==> config.mk <==
export PLATFORM = asap7
export DESIGN_NAME = sync_frame_spi_rx
export DESIGN_NICKNAME = d
export VERILOG_FILES = /design/src/rtl/sync_frame_pkg.sv /design/src/rtl/spi_slave_if.sv /design/src/rtl/sync_frame_spi_rx.sv
export SDC_FILE = /design/constraint.sdc
export NUM_CORES = 1
export LEC_CHECK = 0
export BUFFER_PORTS_ARGS = -buffer_cell BUFx2_ASAP7_75t_R
export CAP_MARGIN = 40
export CORE_MARGIN = 0.5
export CORE_UTILIZATION = 35
export CORNER = TC
export DETAILED_ROUTE_END_ITERATION = 7
export PLACE_DENSITY = 0.61
export SYNTH_ARGS = -nofsm -noshare
export SYNTH_HDL_FRONTEND = slang
export SYNTH_HIERARCHICAL = 1
export SYNTH_MINIMUM_KEEP_SIZE = 0
export SYNTH_SLANG_ARGS = --single-unit
==> constraint.sdc <==
# times in ps, capacitances in fF
create_clock -name clk -period 1080 [get_ports clk]
set_input_delay 54 -clock clk [delete_from_list [all_inputs] [get_ports clk]]
set_output_delay 54 -clock clk [all_outputs]
set_load 2 [all_outputs]
==> src/rtl/sync_frame_pkg.sv <==
`default_nettype none
// ============================================================================
//  Module      : sync_frame_pkg
//  Description : Shared constants for the sync-frame receiver and its SPI
//                readout port (default frame geometry, status width, SPI
//                state encoding).
//  Revision    : 1.0 - initial release
// ============================================================================
package sync_frame_pkg;

    localparam int          c_FRAME_LEN_DEF = 64;
    localparam logic [63:0] c_SYNC_MASK_DEF = 64'h7C00_001F_0000_01FF;
    localparam logic [63:0] c_SYNC_VAL_DEF  = 64'h7C00_001F_0000_01FF;

    // Width of the optional status byte prepended to the SPI readout
    localparam int          c_STATUS_W      = 8;

    // SPI slave state encoding
    localparam logic [1:0]  c_ST_IDLE       = 2'd0;
    localparam logic [1:0]  c_ST_XFER       = 2'd1;
    localparam logic [1:0]  c_ST_DONE       = 2'd2;

endpackage : sync_frame_pkg
`default_nettype wire

==> src/rtl/spi_slave_if.sv <==
`default_nettype none
// ============================================================================
//  Module      : spi_slave_if
//  Description : Mode-0 SPI slave. Synchronises CS/SCK/MOSI into clk, shifts
//                a snapshot of the held frame out MSB-first on MISO, collects
//                MOSI bytes, and flags a complete read so the frame can be
//                released by the owner of the holding buffer.
//  Revision    : 1.0 - initial release
// ============================================================================
module spi_slave_if
    import sync_frame_pkg::*;
#(
    parameter int TX_W        = 64,
    parameter int SYNC_STAGES = 2
) (
    input  logic            clk,
    input  logic            rst_n,
    input  logic            CS,
    input  logic            SCK,
    input  logic            MOSI,
    input  logic [TX_W-1:0] tx_load,
    output logic            MISO,
    output logic [7:0]      rx_byte,
    output logic            rx_valid,
    output logic            consume
);

    localparam int                 c_BIT_W   = $clog2(TX_W + 1);
    localparam logic [c_BIT_W-1:0] c_BIT_END = c_BIT_W'(TX_W);

    logic [SYNC_STAGES-1:0] r_cs_sync;
    logic [SYNC_STAGES-1:0] r_sck_sync;
    logic [SYNC_STAGES-1:0] r_mosi_sync;
    logic [SYNC_STAGES-1:0] r_sync_vld;
    logic                   r_sck_d;
    logic                   r_armed;
    logic [1:0]             r_state;
    logic [TX_W-1:0]        r_tx;
    logic [c_BIT_W-1:0]     r_bit_cnt;
    logic [2:0]             r_rx_cnt;
    logic [6:0]             r_rx_sh;
    logic [7:0]             r_rx_byte;
    logic                   r_rx_valid;

    logic w_cs_s;
    logic w_sck_s;
    logic w_mosi_s;
    logic w_sck_rise;
    logic w_sck_fall;

    assign w_cs_s     = r_cs_sync[SYNC_STAGES-1];
    assign w_sck_s    = r_sck_sync[SYNC_STAGES-1];
    assign w_mosi_s   = r_mosi_sync[SYNC_STAGES-1];
    assign w_sck_rise = w_sck_s & ~r_sck_d;
    assign w_sck_fall = ~w_sck_s & r_sck_d;

    // Synchronisers; r_sync_vld marks when the CS chain holds real pin samples
    // rather than its reset value, so a transaction already running at reset
    // release is not mistaken for a fresh CS fall.
    always_ff @(posedge clk or negedge rst_n) begin
        if (!rst_n) begin
            r_cs_sync   <= '1;
            r_sck_sync  <= '0;
            r_mosi_sync <= '0;
            r_sync_vld  <= '0;
            r_sck_d     <= 1'b0;
        end else begin
            r_cs_sync   <= {r_cs_sync[SYNC_STAGES-2:0], CS};
            r_sck_sync  <= {r_sck_sync[SYNC_STAGES-2:0], SCK};
            r_mosi_sync <= {r_mosi_sync[SYNC_STAGES-2:0], MOSI};
            r_sync_vld  <= {r_sync_vld[SYNC_STAGES-2:0], 1'b1};
            r_sck_d     <= w_sck_s;
        end
    end

    // SPI transfer state machine with tx/rx shifters
    always_ff @(posedge clk or negedge rst_n) begin
        if (!rst_n) begin
            r_state    <= c_ST_IDLE;
            r_armed    <= 1'b0;
            r_tx       <= '0;
            r_bit_cnt  <= '0;
            r_rx_cnt   <= '0;
            r_rx_sh    <= '0;
            r_rx_byte  <= '0;
            r_rx_valid <= 1'b0;
        end else begin
            r_rx_valid <= 1'b0;
            case (r_state)
                c_ST_IDLE: begin
                    // A CS fall only starts a transfer once CS was seen high
                    if (r_armed && !w_cs_s) begin
                        r_tx      <= tx_load;
                        r_bit_cnt <= '0;
                        r_rx_cnt  <= '0;
                        r_rx_sh   <= '0;
                        r_armed   <= 1'b0;
                        r_state   <= c_ST_XFER;
                    end else if (w_cs_s && r_sync_vld[SYNC_STAGES-1]) begin
                        r_armed <= 1'b1;
                    end
                end
                c_ST_XFER: begin
                    if (w_cs_s) begin
                        // Partial MOSI byte is simply abandoned
                        r_tx    <= '0;
                        r_state <= c_ST_DONE;
                    end else if (w_sck_rise) begin
                        r_rx_sh  <= {r_rx_sh[5:0], w_mosi_s};
                        r_rx_cnt <= r_rx_cnt + 3'd1;
                        if (r_bit_cnt != c_BIT_END) begin
                            r_bit_cnt <= r_bit_cnt + 1'b1;
                        end
                        if (r_rx_cnt == 3'd7) begin
                            r_rx_byte  <= {r_rx_sh, w_mosi_s};
                            r_rx_valid <= 1'b1;
                        end
                    end else if (w_sck_fall) begin
                        // Zero fill makes MISO read 0 once every bit is out
                        r_tx <= {r_tx[TX_W-2:0], 1'b0};
                    end
                end
                c_ST_DONE: begin
                    r_state <= c_ST_IDLE;
                end
                default: begin
                    r_state <= c_ST_IDLE;
                end
            endcase
        end
    end

    assign consume  = (r_state == c_ST_DONE) && (r_bit_cnt == c_BIT_END);
    assign MISO     = r_tx[TX_W-1] & ~CS;
    assign rx_byte  = r_rx_byte;
    assign rx_valid = r_rx_valid;

endmodule : spi_slave_if
`default_nettype wire

==> src/rtl/sync_frame_spi_rx.sv <==
`default_nettype none
// ============================================================================
//  Module      : sync_frame_spi_rx
//  Description : Serial frame receiver. Shifts din on sh_en, detects a frame
//                by masked sync-bit compare, holds it in a one-deep buffer and
//                exposes it to an external SPI master through spi_slave_if.
//                Build option SPI_STATUS_BYTE_EN prepends the status byte
//                {frame_valid, overrun, 6'd0} ahead of the frame on MISO.
//  Revision    : 1.0 - initial release
// ============================================================================
module sync_frame_spi_rx
    import sync_frame_pkg::*;
#(
    parameter int                   FRAME_LEN   = c_FRAME_LEN_DEF,
    parameter logic [FRAME_LEN-1:0] SYNC_MASK   = c_SYNC_MASK_DEF,
    parameter logic [FRAME_LEN-1:0] SYNC_VAL    = c_SYNC_VAL_DEF,
    parameter int                   SYNC_STAGES = 2
) (
    input  logic       clk,
    input  logic       rst_n,
    input  logic       din,
    input  logic       sh_en,
    input  logic       CS,
    input  logic       SCK,
    input  logic       MOSI,
    output logic       MISO,
    output logic       pkt_rec,
    output logic       frame_valid,
    output logic       overrun,
    output logic [7:0] rx_byte,
    output logic       rx_valid
);

    localparam int                 c_CNT_W     = $clog2(FRAME_LEN + 1);
    localparam logic [c_CNT_W-1:0] c_FILL_FULL = c_CNT_W'(FRAME_LEN);
`ifdef SPI_STATUS_BYTE_EN
    localparam int                 c_TX_W      = FRAME_LEN + c_STATUS_W;
`else
    localparam int                 c_TX_W      = FRAME_LEN;
`endif

    logic [FRAME_LEN-1:0] r_shreg;
    logic [FRAME_LEN-1:0] r_buffer;
    logic [c_CNT_W-1:0]   r_fill_cnt;
    logic                 r_frame_valid;
    logic                 r_overrun;

    logic                 w_detect;
    logic                 w_consume;
    logic [c_TX_W-1:0]    w_tx_load;

    // Match is judged on the already-shifted register, so it fires the cycle
    // after the completing sh_en
    assign w_detect = (r_fill_cnt == c_FILL_FULL) &&
                      ((r_shreg & SYNC_MASK) == (SYNC_VAL & SYNC_MASK));

    // Shift register and fill counter; a detect restarts the fill count
    always_ff @(posedge clk or negedge rst_n) begin
        if (!rst_n) begin
            r_shreg    <= '0;
            r_fill_cnt <= '0;
        end else begin
            if (sh_en) begin
                r_shreg <= {r_shreg[FRAME_LEN-2:0], din};
            end
            if (w_detect) begin
                r_fill_cnt <= sh_en ? c_CNT_W'(1) : '0;
            end else if (sh_en && (r_fill_cnt != c_FILL_FULL)) begin
                r_fill_cnt <= r_fill_cnt + 1'b1;
            end
        end
    end

    // Holding buffer; a consume in the same cycle frees the slot for the new frame
    always_ff @(posedge clk or negedge rst_n) begin
        if (!rst_n) begin
            r_buffer      <= '0;
            r_frame_valid <= 1'b0;
            r_overrun     <= 1'b0;
        end else begin
            if (w_detect && (!r_frame_valid || w_consume)) begin
                r_buffer      <= r_shreg;
                r_frame_valid <= 1'b1;
            end else if (w_consume) begin
                r_frame_valid <= 1'b0;
            end
            if (w_consume) begin
                r_overrun <= 1'b0;
            end else if (w_detect && r_frame_valid) begin
                r_overrun <= 1'b1;
            end
        end
    end

`ifdef SPI_STATUS_BYTE_EN
    assign w_tx_load = {r_frame_valid, r_overrun, 6'd0, r_buffer};
`else
    assign w_tx_load = r_buffer;
`endif

    spi_slave_if #(
        .TX_W        (c_TX_W),
        .SYNC_STAGES (SYNC_STAGES)
    ) u_spi (
        .clk      (clk),
        .rst_n    (rst_n),
        .CS       (CS),
        .SCK      (SCK),
        .MOSI     (MOSI),
        .tx_load  (w_tx_load),
        .MISO     (MISO),
        .rx_byte  (rx_byte),
        .rx_valid (rx_valid),
        .consume  (w_consume)
    );

    assign pkt_rec     = w_detect;
    assign frame_valid = r_frame_valid;
    assign overrun     = r_overrun;

endmodule : sync_frame_spi_rx
`default_nettype wire

==> asap7_excerpts/config.mk <==
# From asap7/config.mk (excerpt)
# A value set with ?= is a default, which the design's own settings replace.
export DONT_USE_CELLS          = *x1p*_ASAP7* *xp*_ASAP7*
export DONT_USE_CELLS          += SDF* ICG*
export PLACE_DENSITY ?= 0.60
export MIN_ROUTING_LAYER       ?= M2
export MIN_CLK_ROUTING_LAYER   ?= M4
export MAX_ROUTING_LAYER       ?= M7
==> asap7_excerpts/tech.lef <==
# From asap7/lef/asap7_tech_1x_201209.lef (excerpt)
LAYER M2
  TYPE ROUTING ;
  DIRECTION HORIZONTAL ;
  WIDTH 0.018 ;
  PITCH 0.045 0.036 ;
END M2
LAYER M3
  TYPE ROUTING ;
  DIRECTION VERTICAL ;
  PITCH 0.036 ;
  WIDTH 0.018 ;
END M3
LAYER M4
  TYPE ROUTING ;
  DIRECTION HORIZONTAL ;
  PITCH 0.048 ;
  WIDTH 0.024 ;
END M4
LAYER M5
  TYPE ROUTING ;
  DIRECTION VERTICAL ;
  PITCH 0.048 ;
  WIDTH 0.024 ;
END M5
LAYER M6
  TYPE ROUTING ;
  DIRECTION HORIZONTAL ;
  PITCH 0.064 ;
  WIDTH 0.032 ;
END M6
LAYER M7
  TYPE ROUTING ;
  DIRECTION VERTICAL ;
  PITCH 0.064 ;
  WIDTH 0.032 ;
  TYPE ROUTING ;
  DIRECTION VERTICAL ;
END M7
# From asap7/lef/asap7sc7p5t_28_R_1x_220121a.lef (excerpt)
SITE asap7sc7p5t
  CLASS CORE ;
  SIZE 0.054 BY 0.270 ;
END asap7sc7p5t
==> asap7_excerpts/setRC.tcl <==
# From asap7/setRC.tcl (excerpt)
# kohm/um and fF/um, for estimates until the routed wires are extracted.
set_layer_rc -layer M2 -resistance 4.62311E-02 -capacitance 1.84542E-01
set_layer_rc -layer M3 -resistance 3.63251E-02 -capacitance 1.53955E-01
set_layer_rc -layer M4 -resistance 2.03083E-02 -capacitance 1.89434E-01
set_layer_rc -layer M5 -resistance 1.93005E-02 -capacitance 1.71593E-01
set_layer_rc -layer M6 -resistance 1.18619E-02 -capacitance 1.76146E-01
set_layer_rc -layer M7 -resistance 1.25311E-02 -capacitance 1.47030E-01
set_wire_rc -signal -resistance 3.23151E-02 -capacitance 1.73323E-01
set_wire_rc -clock -resistance 5.13971E-02 -capacitance 1.44549E-01
==> asap7_excerpts/cells.lib <==
/* Parts of the Liberty data used for synthesis and timing (excerpt, values as in the source).
   Cells: for some kinds of gate, the type with the most total area after synthesis of the first
   run. It also covers part of the worst setup path after layout of the first run. Some of that
   path's arcs have their delay table, in full. The other tables are samples, cut to their first
   index points. Units and nominal conditions, the same in each file, are given once. Other cells,
   attributes and tables are omitted. */
/* asap7/lib/NLDM/asap7sc7p5t_INVBUF_RVT_TT_nldm_220122.lib.gz */
library (asap7sc7p5t_INVBUF_RVT_TT_nldm_211120) {
  delay_model : table_lookup;
  capacitive_load_unit (1,ff);
  leakage_power_unit : "1pW";
  time_unit : "1ps";
  voltage_unit : "1V";
  nom_temperature : 25;
  nom_voltage : 0.7;
  operating_conditions (PVT_0P7V_25C) {
    process : 1;
    temperature : 25;
    voltage : 0.7;
  }
  lu_table_template (delay_template_7x7_x1) {
    variable_1 : input_net_transition;
    variable_2 : total_output_net_capacitance;
  }
  cell (INVx1_ASAP7_75t_R) {
    area : 0.04374;
    leakage_power () {
      value : 51.1588;
    }
    pin (Y) {
      direction : output;
      function : "!A";
      max_capacitance : 46.08;
      timing () {
        related_pin : "A";
        timing_sense : negative_unate;
        timing_type : combinational;
        cell_rise (delay_template_7x7_x1) {
          index_1 ("5, 10, 20, 40, 80, 160, 320");
          index_2 ("0.72, 1.44, 2.88, 5.76, 11.52, 23.04, 46.08");
          values ( \
            "6.90715, 9.84125, 15.5755, 26.9756, 49.6911, 95.0852, 185.841", \
            "8.69936, 11.6159, 17.3129, 28.738, 51.4415, 96.774, 187.526", \
            "11.5932, 15.2686, 21.1646, 32.4575, 55.0418, 100.506, 191.151", \
            "15.6899, 20.6986, 28.2361, 39.9619, 62.513, 107.798, 198.791", \
            "21.0838, 28.1233, 38.7407, 54.3196, 77.9532, 123.03, 213.516", \
            "28.5652, 38.3047, 53.061, 74.7708, 106.1, 154.007, 243.749", \
            "38.8422, 52.0426, 72.259, 102.852, 146.785, 210.057, 305.864" \
          );
        }
      }
    }
    pin (A) {
      direction : input;
      capacitance : 0.619928;
    }
  }
}
/* asap7/lib/NLDM/asap7sc7p5t_OA_RVT_TT_nldm_211120.lib.gz */
library (asap7sc7p5t_OA_RVT_TT_nldm_211120) {
  lu_table_template (delay_template_7x7_x1) {
    variable_1 : input_net_transition;
    variable_2 : total_output_net_capacitance;
  }
  power_lut_template (power_template_7x7_x1) {
    variable_1 : input_transition_time;
    variable_2 : total_output_net_capacitance;
  }
  cell (OA21x2_ASAP7_75t_R) {
    area : 0.10206;
    leakage_power () {
      value : 177.822;
    }
    pin (Y) {
      direction : output;
      function : "(A1 * B) + (A2 * B)";
      max_capacitance : 92.16;
      timing () {
        related_pin : "A2";
        timing_sense : positive_unate;
        timing_type : combinational;
        cell_fall (delay_template_7x7_x1) {
          index_1 ("5, 10, 20, 40, 80, 160, 320");
          index_2 ("1.44, 2.88, 5.76, 11.52, 23.04, 46.08, 92.16");
          values ( \
            "23.7496, 27.2029, 32.9431, 43.0255, 62.0723, 99.6304, 174.522", \
            "25.1128, 28.5773, 34.3032, 44.415, 63.4473, 101.005, 175.893", \
            "28.2634, 31.7266, 37.4671, 47.5623, 66.6215, 104.268, 179.098", \
            "34.282, 37.7652, 43.53, 53.5663, 72.6427, 110.264, 185.039", \
            "42.9291, 46.6267, 52.5942, 62.9456, 82.053, 119.585, 194.456", \
            "55.0393, 59.0121, 65.3016, 75.7632, 95.0174, 132.842, 207.39", \
            "71.4792, 75.9554, 82.7653, 93.5677, 112.82, 150.28, 225.441" \
          );
        }
      }
      internal_power () {
        related_pin : "B";
        when : "(!A1 * A2)";
        rise_power (power_template_7x7_x1) {
          index_1 ("5, 10, 20");
          index_2 ("1.44, 2.88, 5.76");
          values ( \
            "0.171632, 0.179926, 0.188341", \
            "0.167973, 0.176017, 0.184647", \
            "0.163838, 0.167562, 0.176935" \
          );
        }
      }
    }
    pin (A1) {
      direction : input;
      capacitance : 0.554684;
    }
    pin (A2) {
      direction : input;
      capacitance : 0.584891;
    }
    pin (B) {
      direction : input;
      capacitance : 0.572654;
    }
  }
}
/* asap7/lib/NLDM/asap7sc7p5t_SEQ_RVT_TT_nldm_220123.lib */
library (asap7sc7p5t_SEQ_RVT_TT_nldm_220123) {
  power_lut_template (passive_power_template_7x1) {
    variable_1 : input_transition_time;
  }
  cell (DFFASRHQNx1_ASAP7_75t_R) {
    area : 0.37908;
    leakage_power () {
      value : 288.555;
    }
    pin (QN) {
      direction : output;
      function : "IQN";
      max_capacitance : 46.08;
    }
    pin (CLK) {
      direction : input;
      capacitance : 0.462899;
      internal_power () {
        when : "(!D * !RESETN * !SETN * !QN)";
        rise_power (passive_power_template_7x1) {
          index_1 ("5, 10");
          values ( \
            "0.267014, 0.264108" \
          );
        }
      }
    }
    pin (D) {
      direction : input;
      capacitance : 0.561679;
    }
    pin (RESETN) {
      direction : input;
      capacitance : 0.73979;
    }
    pin (SETN) {
      direction : input;
      capacitance : 1.07945;
    }
    ff (IQN,IQNN) {
      clear : "!SETN";
      clocked_on : "CLK";
      next_state : "!D";
      preset : "!RESETN";
    }
  }
}
/* asap7/lib/NLDM/asap7sc7p5t_SIMPLE_RVT_TT_nldm_211120.lib.gz */
library (asap7sc7p5t_SIMPLE_RVT_TT_nldm_211120) {
  lu_table_template (delay_template_7x7_x1) {
    variable_1 : input_net_transition;
    variable_2 : total_output_net_capacitance;
  }
  cell (NOR3x2_ASAP7_75t_R) {
    area : 0.2916;
    pin (Y) {
      direction : output;
      function : "(!A * !B * !C)";
      max_capacitance : 92.16;
      timing () {
        related_pin : "B";
        timing_sense : negative_unate;
        timing_type : combinational;
        cell_fall (delay_template_7x7_x1) {
          index_1 ("5, 10, 20, 40, 80, 160, 320");
          index_2 ("1.44, 2.88, 5.76, 11.52, 23.04, 46.08, 92.16");
          values ( \
            "10.6934, 13.2169, 18.0831, 27.6316, 46.542, 84.2516, 159.557", \
            "12.3146, 14.8671, 19.7299, 29.3453, 48.2533, 85.8795, 161.213", \
            "15.594, 18.2347, 23.1559, 32.7331, 51.7101, 89.3032, 164.609", \
            "20.7118, 24.1255, 30.0652, 39.98, 58.4802, 96.2762, 171.689", \
            "27.6613, 32.4881, 40.3157, 53.0198, 73.2638, 111.068, 186.024", \
            "37.7985, 44.1022, 54.3031, 71.8935, 98.6224, 140.036, 214.932", \
            "52.3274, 60.7868, 74.9478, 98.3399, 134.583, 189.674, 274.251" \
          );
        }
      }
    }
    pin (A) {
      direction : input;
      capacitance : 2.66285;
    }
    pin (B) {
      direction : input;
      capacitance : 2.60414;
    }
    pin (C) {
      direction : input;
      capacitance : 2.40228;
    }
  }
  cell (OR5x1_ASAP7_75t_R) {
    area : 0.11664;
    leakage_power () {
      value : 76.8221;
    }
    pin (Y) {
      direction : output;
      function : "(A) + (B) + (C) + (D) + (E)";
      max_capacitance : 46.08;
    }
    pin (A) {
      direction : input;
      capacitance : 0.516661;
    }
    pin (B) {
      direction : input;
      capacitance : 0.469667;
    }
    pin (C) {
      direction : input;
      capacitance : 0.468006;
    }
    pin (D) {
      direction : input;
      capacitance : 0.468636;
    }
    pin (E) {
      direction : input;
      capacitance : 0.505944;
    }
  }
}
* The excerpt's cells in the synthesized netlist of the first run *
instances and area
  cell                           number  total area (um^2)
  DFFASRHQNx1                    239     90.600
  OA21x2                         198     20.208
  INVx1                          186     8.136
  OR5x1                          67      7.815
  NOR3x2                         1       0.292
  types not in the excerpt (34)  445     44.527
  all cells                      1136    171.577

* Slew, load and delay along the final worst setup path of the first run *
Extracted parasitics: loads include the wires, and delays are computed at the effective capacitance, not at the whole load.

start of the path
  kind = reg2reg
  clock arrival at the launching flip-flop = 87.0 ps

arcs
  cell         arc        transitions   wire delay to the input (ps)  slew at the input (ps)  load capacitance (fF)  cell delay (ps)
  DFFASRHQNx1  CLK -> QN  rise -> fall  0.0                           19.4                    0.64                   56.6
  BUFx3        A -> Y     fall -> fall  0.0                           20.0                    50.90                  72.0
  INVx1        A -> Y     fall -> rise  9.2                           134.2                   1.99                   40.1
  OA21x2       A2 -> Y    rise -> rise  0.1                           48.3                    45.13                  108.9
  NOR3x2       B -> Y     rise -> fall  11.9                          226.2                   50.89                  162.0
  OA21x2       A2 -> Y    fall -> fall  16.4                          236.6                   0.62                   60.5

end of the path
  arrival = 624.7 ps
  required time = 1154.7 ps
  setup slack = 529.9 ps

==> flow_metrics.py, run 1 <==
metrics = {
    "status": {
        "status": "finished clean",
    },
    "final_layout": {
        "antennaDiodeCount": 0,
        "nFillCells": 2333,
        "utilization_pct": 39.2,
        "syn_to_final_growth_pct": 10.2,
        "multi_input_area_um2": 64.0,
        "drive_gt1_share_pct": 29.1,
        "regArea_um2": 90.6,
        "final_cell_mix": "TIEHIx1, DFFASRHQNx1, OA21x2",
        "final_common_cell": "TIEHIx1",
        "fin_cells": 1512,
        "fin_nets": 1348,
        "final_area_um2": 189,
    },
    "logic_synthesis": {
        "synth_seq_area_share_pct": 52.8,
        "ys_warn_count": 33,
        "synth_area_leader_cell": "DFFASRHQNx1",
        "ys_ff_latch": 239,
        "synth_top_cell_area_share_pct": 52.8,
        "synth-main-ff-cell": "DFFASRHQNx1",
        "syn-cell-area_um2": 172,
        "synth.avg_cell_area_um2": 0.151,
        "ys_top_cells_by_area": "DFFASRHQNx1, OA21x2, INVx1, OR5x1, AND4x1",
        "netlist_instances": 1136,
        "async_reset_ff_share_pct": 100,
        "ys_types": 39,
    },
    "pwr": {
        "peakVddDrop_v": 0.00206,
        "finalPower_uw": 740,
        "powerDensity_nw_per_um2": 3910,
        "leakagePower_nw": 135,
    },
    "cts": {
        "cts_buffers": 15,
        "clockRootBuffer": "BUFx8",
        "cts_setup_buffers": 0,
        "ctsHoldBuffers": 10,
        "cts_tree": "built",
        "h-tree-depth": 1,
        "cts.sinks": 239,
        "cts_resized": 0,
        "clk_path_buf_depth": 3,
        "path_clk_slew_ps": 19,
        "insertion_delay_ps": 87,
    },
    "floorplanning": {
        "initial_core_util_pct": 35.5,
        "ios": 20,
        "die_w_um": 23.1,
        "coreArea_um2": 483,
        "die_area_um2": 535,
        "die_h_um": 23.1,
        "rows": 81,
    },
    "setup_path": {
        "critical_path.cell_chain": "BUFx3, INVx1, OA21x2, NOR3x2, OA21x2",
        "crit_top_cell": "OA21x2",
        "cp_slowest_stage_delay_ps": 162,
        "crit_fanout": 68,
        "crit_buf_inv": 2,
        "path_class": "reg2reg",
        "cp_data_required_time_ps": 1155,
        "slowest_stage": "NOR3x2",
        "critPathArrivalTime_ps": 625,
        "cp_top_family": "compound AO/OA/AOI/OAI gates",
        "endpoint_kind": "register",
        "crit_path_start_kind": "register",
    },
    "sta": {
        "clock_skew_ps": 9.71,
        "slew_headroom_pct": 16.9,
        "min_period_over_period_pct": 50.9,
        "hold_viol_final": 0,
        "fin_tns_setup_ps": 0,
        "fmax_ghz": 1.82,
        "setup_viol": 0,
        "period_minus_slack_ps": 550,
        "final-max-slew-violation-count": 0,
        "rsz0062_at_grt": "false",
        "tightest_slew_ps": 266,
    },
    "run": {
        "drv_cap": 0,
    },
    "route": {
        "vias_per_cell": 7.09,
        "dr_wl_m4_um": 184,
        "initialDrtViolationCount": 302,
        "wl_per_cell_um": 1.94,
        "wl_um": 2940,
        "drc": 0,
        "final_antenna_net_count": 0,
        "num_vias": 10700,
        "wl_m2_um": 1270,
        "drt_pre_antenna_iters": 4,
        "m3_length_um": 1430,
    },
    "global_routing": {
        "grt_pass1_wl_um": 4810,
        "grt_max_degree": 119,
        "first_global_vias": 9743,
        "grt_usage_pct": 6.62,
        "grt.overflow.total": 0,
    },
    "hold_path": {
        "hold_path.class": "in2reg",
    },
    "placement": {
        "placed_area_um2": 181,
        "io_buffers": 19,
        "globalplace.congestion": 0.522,
        "post-place-cells": 1471,
        "dp_hpwl_um": 1610,
    },
}
## Yosys cell counts (all sizes together) (2+ instances only)
library cell,n
AND2,56
AND3,6
AND4,64
AND5,2
AO21,3
AO31,2
AOI21,55
BUF,93
DFFASRHQN,239
INV,189
NAND2,64
NOR2,9
OA21,198
OA211,14
OAI21,9
OR2,32
OR3,5
OR4,15
OR5,67
TIEHI,2
XOR2,3
## metrics by stage
stage,hold WS (ps),setup WS (ps)
floorplan,27.3,720
global placement,47.1,555
detailed placement,47.1,550
CTS,1.38,543
global route,0.349,514
finish,4.63,530
## sequential cells by signal (all words and copies together), names as in the netlist, 3 cells and up
name / count
r_buffer: 64
r_fill_cnt: 7
r_shreg: 64
u_spi/r_bit_cnt: 7
u_spi/r_rx_cnt: 3
u_spi/r_rx_sh: 7
u_spi/r_tx: 64
u_spi/rx_byte: 8
## power breakdown
group / switching (mW) / internal [mW] / leakage [nW]
clock network: 0.0956 / 0.103 / 8.58
registers: 0.0340 / 0.294 / 40.6
logic: 0.111 / 0.102 / 85.8
## cell type report
cell class                 instances  area share, %
sequential                       239           47.9
multi-input combinational        613           33.9
tie                              240           5.55
inverter                         189           4.42
clock buffer                      21           2.76
timing repair buffer              43           2.64
tap                              162           2.50
clock inverter                     5          0.385
## worst min-delay path: stages
cell    delay, ps
BUFx2          15
BUFx2          17
AO21x1         18
## final timing paths
path	from	end	slack (ps)	cells past startpoint
max in group asynchronous	rst_n	r_shreg[44]$_DFFE_PN0P_	903	4
setup / recovery	u_spi/r_cs_sync[1]$_DFF_PN1_	u_spi/r_tx[22]$_DFFE_PN0P_	530	5
setup reg to reg	u_spi/r_cs_sync[1]$_DFF_PN1_	u_spi/r_tx[22]$_DFFE_PN0P_	530	5
hold / removal	din	r_shreg[0]$_DFFE_PN0P_	5	3
min in group asynchronous	rst_n	r_shreg[23]$_DFFE_PN0P_	7	3
hold reg to reg	u_spi/r_cs_sync[0]$_DFF_PN1_	u_spi/r_cs_sync[1]$_DFF_PN1_	44	1
## cell families (layout without fill, tap and decap cells)
family          after synthesis  count (layout)  synth area share (%)
compound gates              287             287                  18.0
xor+xnor                      4               4                 0.374
buf+inv                     282             258                  9.82
simple gates                322             322                  18.9
flops                       239             239                  52.8
other cells                   2             240                0.0510
## layer usage
layer / vias to the layer above / part of all wire [%] / GRT usage [%]
M7: - / 0 / 0
M6: 0 / 0 / 0
M5: 0 / 1.7 / 1.07
M4: 23 / 6.3 / 1.13
M3: 440 / 49 / 13.3
M2: 6265 / 43 / 16.9
M1: 3988 / - / -
(Power assumes the default switching activity.)
==> run 2, diff against run 1 <==
clock period = 570 ps   (was 1080 ps; I/O delays follow)
==> run 2 against run 1 <==
Effect of this change:
- the flow now finishes with violations (max-slew violations)
- clock-buffer cell count unchanged
- register-to-register slack got worse by 370 ps
- highest routed layer unchanged
- first-iteration DRC count grew 2.0%
- maximum frequency rose by 35%
- core utilization increased by 0.078 points
- sequential power is 90% higher
- global-route usage increased by 0.31 points
==> flow_metrics.py, run 2 (synthesis gave the netlist of run 1 again) <==
metrics = {
    "route": {
        "initialDrtViolationCount": 308,
        "wl_per_cell_um": 2.00,
        "wl_um": 3050,
        "num_vias": 10900,
        "drc": 0,
        "final_antenna_net_count": 0,
        "vias_per_cell": 7.13,
        "drt_pre_antenna_iters": 4,
    },
    "final_layout": {
        "fin_nets": 1362,
        "final_area_um2": 190,
        "fin_cells": 1525,
        "drive_gt1_share_pct": 29.8,
        "final_cell_mix": "TIEHIx1, DFFASRHQNx1, OA21x2",
        "final_common_cell": "TIEHIx1",
        "largest_registers": "r_buffer: 64 flops, r_shreg: 64 flops, u_spi/r_tx: 64 flops",
        "regArea_um2": 90.6,
        "multi_input_area_um2": 64.0,
        "nFillCells": 2272,
        "antennaDiodeCount": 0,
        "syn_to_final_growth_pct": 10.5,
    },
    "status": {
        "status": "finished, violations left",
        "violations": "max-slew violations",
    },
    "global_routing": {
        "grt.overflow.total": 0,
        "first_global_vias": 10200,
        "grt_max_degree": 123,
        "grt_pass1_wl_um": 5030,
        "grt_usage_pct": 6.93,
    },
    "cts": {
        "ctsHoldBuffers": 20,
        "cts.sinks": 239,
        "path_clk_slew_ps": 17,
        "cts_buffers": 15,
        "cts_setup_buffers": 0,
        "clk_path_buf_depth": 3,
        "h-tree-depth": 1,
        "cts_tree": "built",
        "clockRootBuffer": "BUFx8",
        "insertion_delay_ps": 82,
    },
    "sta": {
        "fmax_ghz": 2.45,
        "final-max-slew-violation-count": 72,
        "rsz0062_at_grt": "false",
        "tightest_slew_ps": 393,
        "fin_tns_setup_ps": 0,
        "setup_slack_ps": 161,
        "setup_viol": 0,
        "hold_viol_final": 0,
        "slew_headroom_pct": -22.8,
        "min_period_over_period_pct": 71.7,
        "period_minus_slack_ps": 409,
        "clock_skew_ps": 7.70,
    },
    "floorplanning": {
        "ios": 20,
        "die_h_um": 23.1,
        "rows": 81,
        "die_w_um": 23.1,
        "coreArea_um2": 483,
        "initial_core_util_pct": 35.5,
        "die_area_um2": 535,
    },
    "setup_path": {
        "endpoint_kind": "register",
        "crit_path_start_kind": "register",
        "critPathLaunch": "u_spi/r_bit_cnt[5]$_DFFE_PN0P_",
        "crit_fanout": 64,
        "critPathArrivalTime_ps": 479,
        "rr_startpoint": "u_spi/r_bit_cnt[5]$_DFFE_PN0P_",
        "cp_data_required_time_ps": 640,
        "path_class": "reg2reg",
    },
    "pwr": {
        "powerDensity_nw_per_um2": 7390,
        "p_clk_share_pct": 26.1,
        "power_frac_seq_pct": 44.5,
        "power_frac_comb_pct": 29.4,
        "leakagePower_nw": 136,
        "internal_power_uw": 948,
        "p_sw_uw": 453,
        "swShare_pct": 32.3,
        "peakVddDrop_v": 0.00338,
    },
    "placement": {
        "globalplace.congestion": 0.528,
        "placed_area_um2": 182,
        "post-place-ws_ps": 170,
        "io_buffers": 19,
        "dp_hpwl_um": 1720,
        "post-place-cells": 1479,
    },
    "run": {
        "drv_cap": 0,
    },
    "hold_path": {
        "hold_path.class": "in2async",
    },
}
-- run 2: per-layer routing --
metal / track usage, % / routed length, um / vias to the layer above
M1: - / - / 4015
M6: 0 / 0 / 0
M2: 17.4 / 1290 / 6403
M7: 0 / 0 / -
M4: 0.892 / 181 / 27
M3: 14.5 / 1540 / 424
M5: 0.957 / 41 / 0
-- run 2: stage by stage --
step / total power, mW / util, % / hold slack (ps)
floorplan: 0.994 / - / 1.83
global placement: 1.03 / 37.5 / 34.3
detailed placement: 1.04 / 37.7 / 34.7
CTS: 1.40 / 39.2 / 0.562
global route: 1.45 / 39.2 / 3.71
finish: 1.40 / 39.2 / 5.96
-- run 2: worst max-delay path: stages, from the launching register on --
cell and delay [ps]:
DFFASRHQNx1 75, AND3x1 31, AND5x1 48, AND3x1 39, NOR2x1 27, OR4x1 45, BUFx6f 42, OR2x2 45
OA21x2 18
-- run 2: power by group through the flow --
| stage | logic (mW) | registers (mW) | clock network (mW) |
|---|---|---|---|
| floorplan | 0.371 | 0.623 | 0 |
| global placement | 0.393 | 0.633 | 0 |
| detailed placement | 0.402 | 0.633 | 0 |
| CTS | 0.407 | 0.624 | 0.372 |
| global route | 0.434 | 0.630 | 0.386 |
| finish | 0.412 | 0.623 | 0.365 |
-- run 2: final timing paths --
check	end	slack, ps	depth (start not counted)
max	r_buffer[11]$_DFFE_PN0P_	161	8
min	u_spi/r_cs_sync[1]$_DFF_PN1_	6	5
max reg2reg	r_buffer[11]$_DFFE_PN0P_	161	8
min reg2reg	u_spi/r_sync_vld[1]$_DFF_PN0_	47	1
max in group asynchronous	r_buffer[38]$_DFFE_PN0P_	423	5
min in group clk	r_shreg[63]$_DFFE_PN0P_	7	3
-- run 2: cell type report --
cell class | count | area share [%]
timing repair buffer | 57 | 3.05
tie | 240 | 5.54
sequential | 239 | 47.8
multi-input combinational | 613 | 33.8
clock buffer | 21 | 2.75
tap | 162 | 2.49
inverter | 189 | 4.41
clock inverter | 4 | 0.177
==> run 3, diff against run 2 <==
ABC_AREA = 1   (was unset)
PLACE_DENSITY = 0.63   (was 0.61)
clock period = 350 ps   (was 570 ps; I/O delays follow)
==> run 3 against run 2 <==
Effect of this change:
- the flow finishes with violations (negative hold slack)
- global-route usage fell by 0.53 points
- design area rose by 13%
- clock skew increased by 3.9 ps
- sequential power up 3%
- total power rose by 42%
- combinational power is 62% higher
- clock-buffer cell count is 3 higher
- area after synthesis grew 9.6%
- first-iteration DRC count is 30% lower
- synthesized cell count grew 6.2%
- via count up 0.35%
==> flow_metrics.py, run 3 <==
metrics = {
    "status": {
        "status": "finished, violations left",
        "violations": "negative hold slack",
    },
    "placement": {
        "io_buffers": 19,
        "post-place-cells": 1586,
        "globalplace.congestion": 0.524,
        "dp_hpwl_um": 1810,
    },
    "pwr": {
        "leakagePower_nw": 152,
        "finalPower_mw": 1.99,
        "peakVddDrop_v": 0.00511,
        "powerDensity_nw_per_um2": 9330,
    },
    "route": {
        "drt_pre_antenna_iters": 5,
        "num_vias": 10900,
        "final_antenna_net_count": 0,
        "initialDrtViolationCount": 217,
        "wl_per_cell_um": 1.82,
        "vias_per_cell": 6.52,
        "wl_um": 3050,
        "drc": 0,
    },
    "logic_synthesis": {
        "synth-main-ff-cell": "DFFASRHQNx1",
        "syn-cell-area_um2": 188,
        "synth.avg_cell_area_um2": 0.156,
        "ys_types": 30,
        "async_reset_ff_share_pct": 100,
        "synth_seq_area_share_pct": 48.2,
        "ys_ff_latch": 239,
        "synth_top_cell_area_share_pct": 48.2,
        "ys_warn_count": 33,
        "synth_area_leader_cell": "DFFASRHQNx1",
        "synth.most_common_cell": "DFFASRHQNx1",
        "netlist_instances": 1206,
        "ys_top_cells_by_area": "DFFASRHQNx1, OAI21x1, NAND3x1, NAND2x1, NOR2x1",
        "ys_top_cells_by_count": "DFFASRHQNx1, OAI21x1, INVx1",
    },
    "sta": {
        "hold_viol_final": 3,
        "final-max-slew-violation-count": 0,
        "period_minus_slack_ps": 344,
        "fin_tns_setup_ps": 0,
        "whs_ps": -2.84,
        "slew_headroom_pct": 31.4,
        "clock_skew_ps": 11.6,
        "setup_viol": 0,
        "rsz0062_at_grt": "false",
        "min_period_over_period_pct": 98.2,
        "fmax_ghz": 2.91,
        "tightest_slew_ps": 219,
    },
    "global_routing": {
        "first_global_vias": 10100,
        "grt_max_degree": 65,
        "use_m4_pct": 0.986,
        "grt_pass1_wl_um": 5050,
        "grt_usage_pct": 6.40,
        "m2_usage_pct": 15.7,
        "m3_usage_pct": 13.5,
        "grt.overflow.total": 0,
        "top_usage_layer": "M2",
    },
    "final_layout": {
        "utilization_pct": 40.2,
        "fin_cells": 1672,
        "drive_gt1_share_pct": 13.9,
        "final_cell_mix": "TIEHIx1, DFFASRHQNx1, OAI21x1",
        "regArea_um2": 90.6,
        "fin_nets": 1499,
        "syn_to_final_growth_pct": 13.5,
        "nFillCells": 2427,
        "antennaDiodeCount": 0,
        "final_common_cell": "TIEHIx1",
        "largest_registers": "r_buffer: 64 flops, r_shreg: 64 flops, u_spi/r_tx: 64 flops",
        "multi_input_area_um2": 82.3,
    },
    "cts": {
        "h-tree-depth": 1,
        "cts.sinks": 239,
        "insertion_delay_ps": 89,
        "clk_path_buf_depth": 3,
        "path_clk_slew_ps": 17,
        "cts_tree": "built",
        "cts_buffers": 16,
        "clockRootBuffer": "BUFx8",
    },
    "setup_path": {
        "endpoint_kind": "register",
        "path_class": "reg2reg",
        "cp_data_required_time_ps": 423,
        "critPathArrivalTime_ps": 417,
        "crit_path_start_kind": "register",
        "crit_fanout": 64,
    },
    "run": {
        "drv_cap": 0,
    },
    "floorplanning": {
        "die_h_um": 24.2,
        "die_w_um": 24.2,
        "rows": 85,
        "coreArea_um2": 530,
        "die_area_um2": 584,
        "ios": 20,
        "initial_core_util_pct": 35.4,
    },
    "hold_path": {
        "hold_path.class": "in2async",
    },
}
==> run 3: cell count changes after synthesis, sizes merged, moves of 79 or more <==
cell / previous run / this run
NOR2: 9 / 94
OAI21: 9 / 209
NAND3: 1 / 113
NAND2: 64 / 159
OA21: 198 / 2
AO21: 3 / 82
==> run 3: worst max-delay path, stage by stage (launching register included) <==
cell,delay [ps]
DFFASRHQNx1,83
INVx1,37
NOR2x1,21
OAI21x1,17
BUFx10,36
NAND3x1,57
OAI21x1,18
==> run 3: routing by layer <==
metal  part of all wire [%]  wire (um)
M2                       41       1250
M3                       52       1580
M4                      5.6        171
M5                      1.5         46
M6                        0          0
M7                        0          0
==> run 3: worst paths after layout <==
kind | start | endpoint | slack (ps) | cells after the start
setup / recovery | u_spi/r_cs_sync[1]$_DFF_PN1_ | u_spi/r_tx[26]$_DFFE_PN0P_ | 6 | 6
max in group asynchronous | rst_n | u_spi/r_cs_sync[0]$_DFF_PN1_ | 267 | 5
setup reg to reg | u_spi/r_cs_sync[1]$_DFF_PN1_ | u_spi/r_tx[26]$_DFFE_PN0P_ | 6 | 6
hold reg to reg | u_spi/r_sync_vld[0]$_DFF_PN0_ | u_spi/r_sync_vld[1]$_DFF_PN0_ | 47 | 1
min in group clk | SCK | u_spi/r_sck_sync[0]$_DFF_PN0_ | 3 | 5
hold / removal | rst_n | r_shreg[52]$_DFFE_PN0P_ | -3 | 5
==> run 3: metrics by stage <==
| stage | area (um^2) | worst slack [ps] |
|---|---|---|
| floorplan | 198 | 14.3 |
| global placement | 201 | 40.1 |
| detailed placement | 201 | 36.6 |
| CTS | 212 | 0.164 |
| global route | 213 | 1.48 |
| finish | 213 | 6.20 |
==> run 3: cell type report <==
cell class              instances  area share, %
repair buffers                108           5.08
tie cells                     240           4.92
clock buffers                  24           2.92
clock inverters                 4          0.355
flip-flops and latches        239           42.4
multi-input cells             725           38.6
well taps                     170           2.32
inverters                     162           3.39
==> run 3: power breakdown <==
part / total (mW) / leakage, nW / switching (mW) / internal [mW]
clock network: 0.685 / 10.3 / 0.304 / 0.380
logic: 0.667 / 106 / 0.497 / 0.170
registers: 0.639 / 35.6 / 0.0520 / 0.587
==> run 3: kinds of logic (layout without fill, tap and decap cells) <==
logic type,count (synthesis),in the layout,share of synthesized area [%]
compound gates,314,314,18.2
other cells,2,240,0.0465
buf+inv,240,298,7.96
xor+xnor,6,6,0.512
simple gates,405,405,25.1
flops,239,239,48.2
==> run 3: timing repair <==
item / CTS / global route
endpoints found under the hold margin: 74 / 0
setup buffers: 18 / 15
endpoints found under the setup margin: 1 / 1
pin swaps: 4 / 8
hold buffers: 23 / 0
gates cloned: 1 / 1
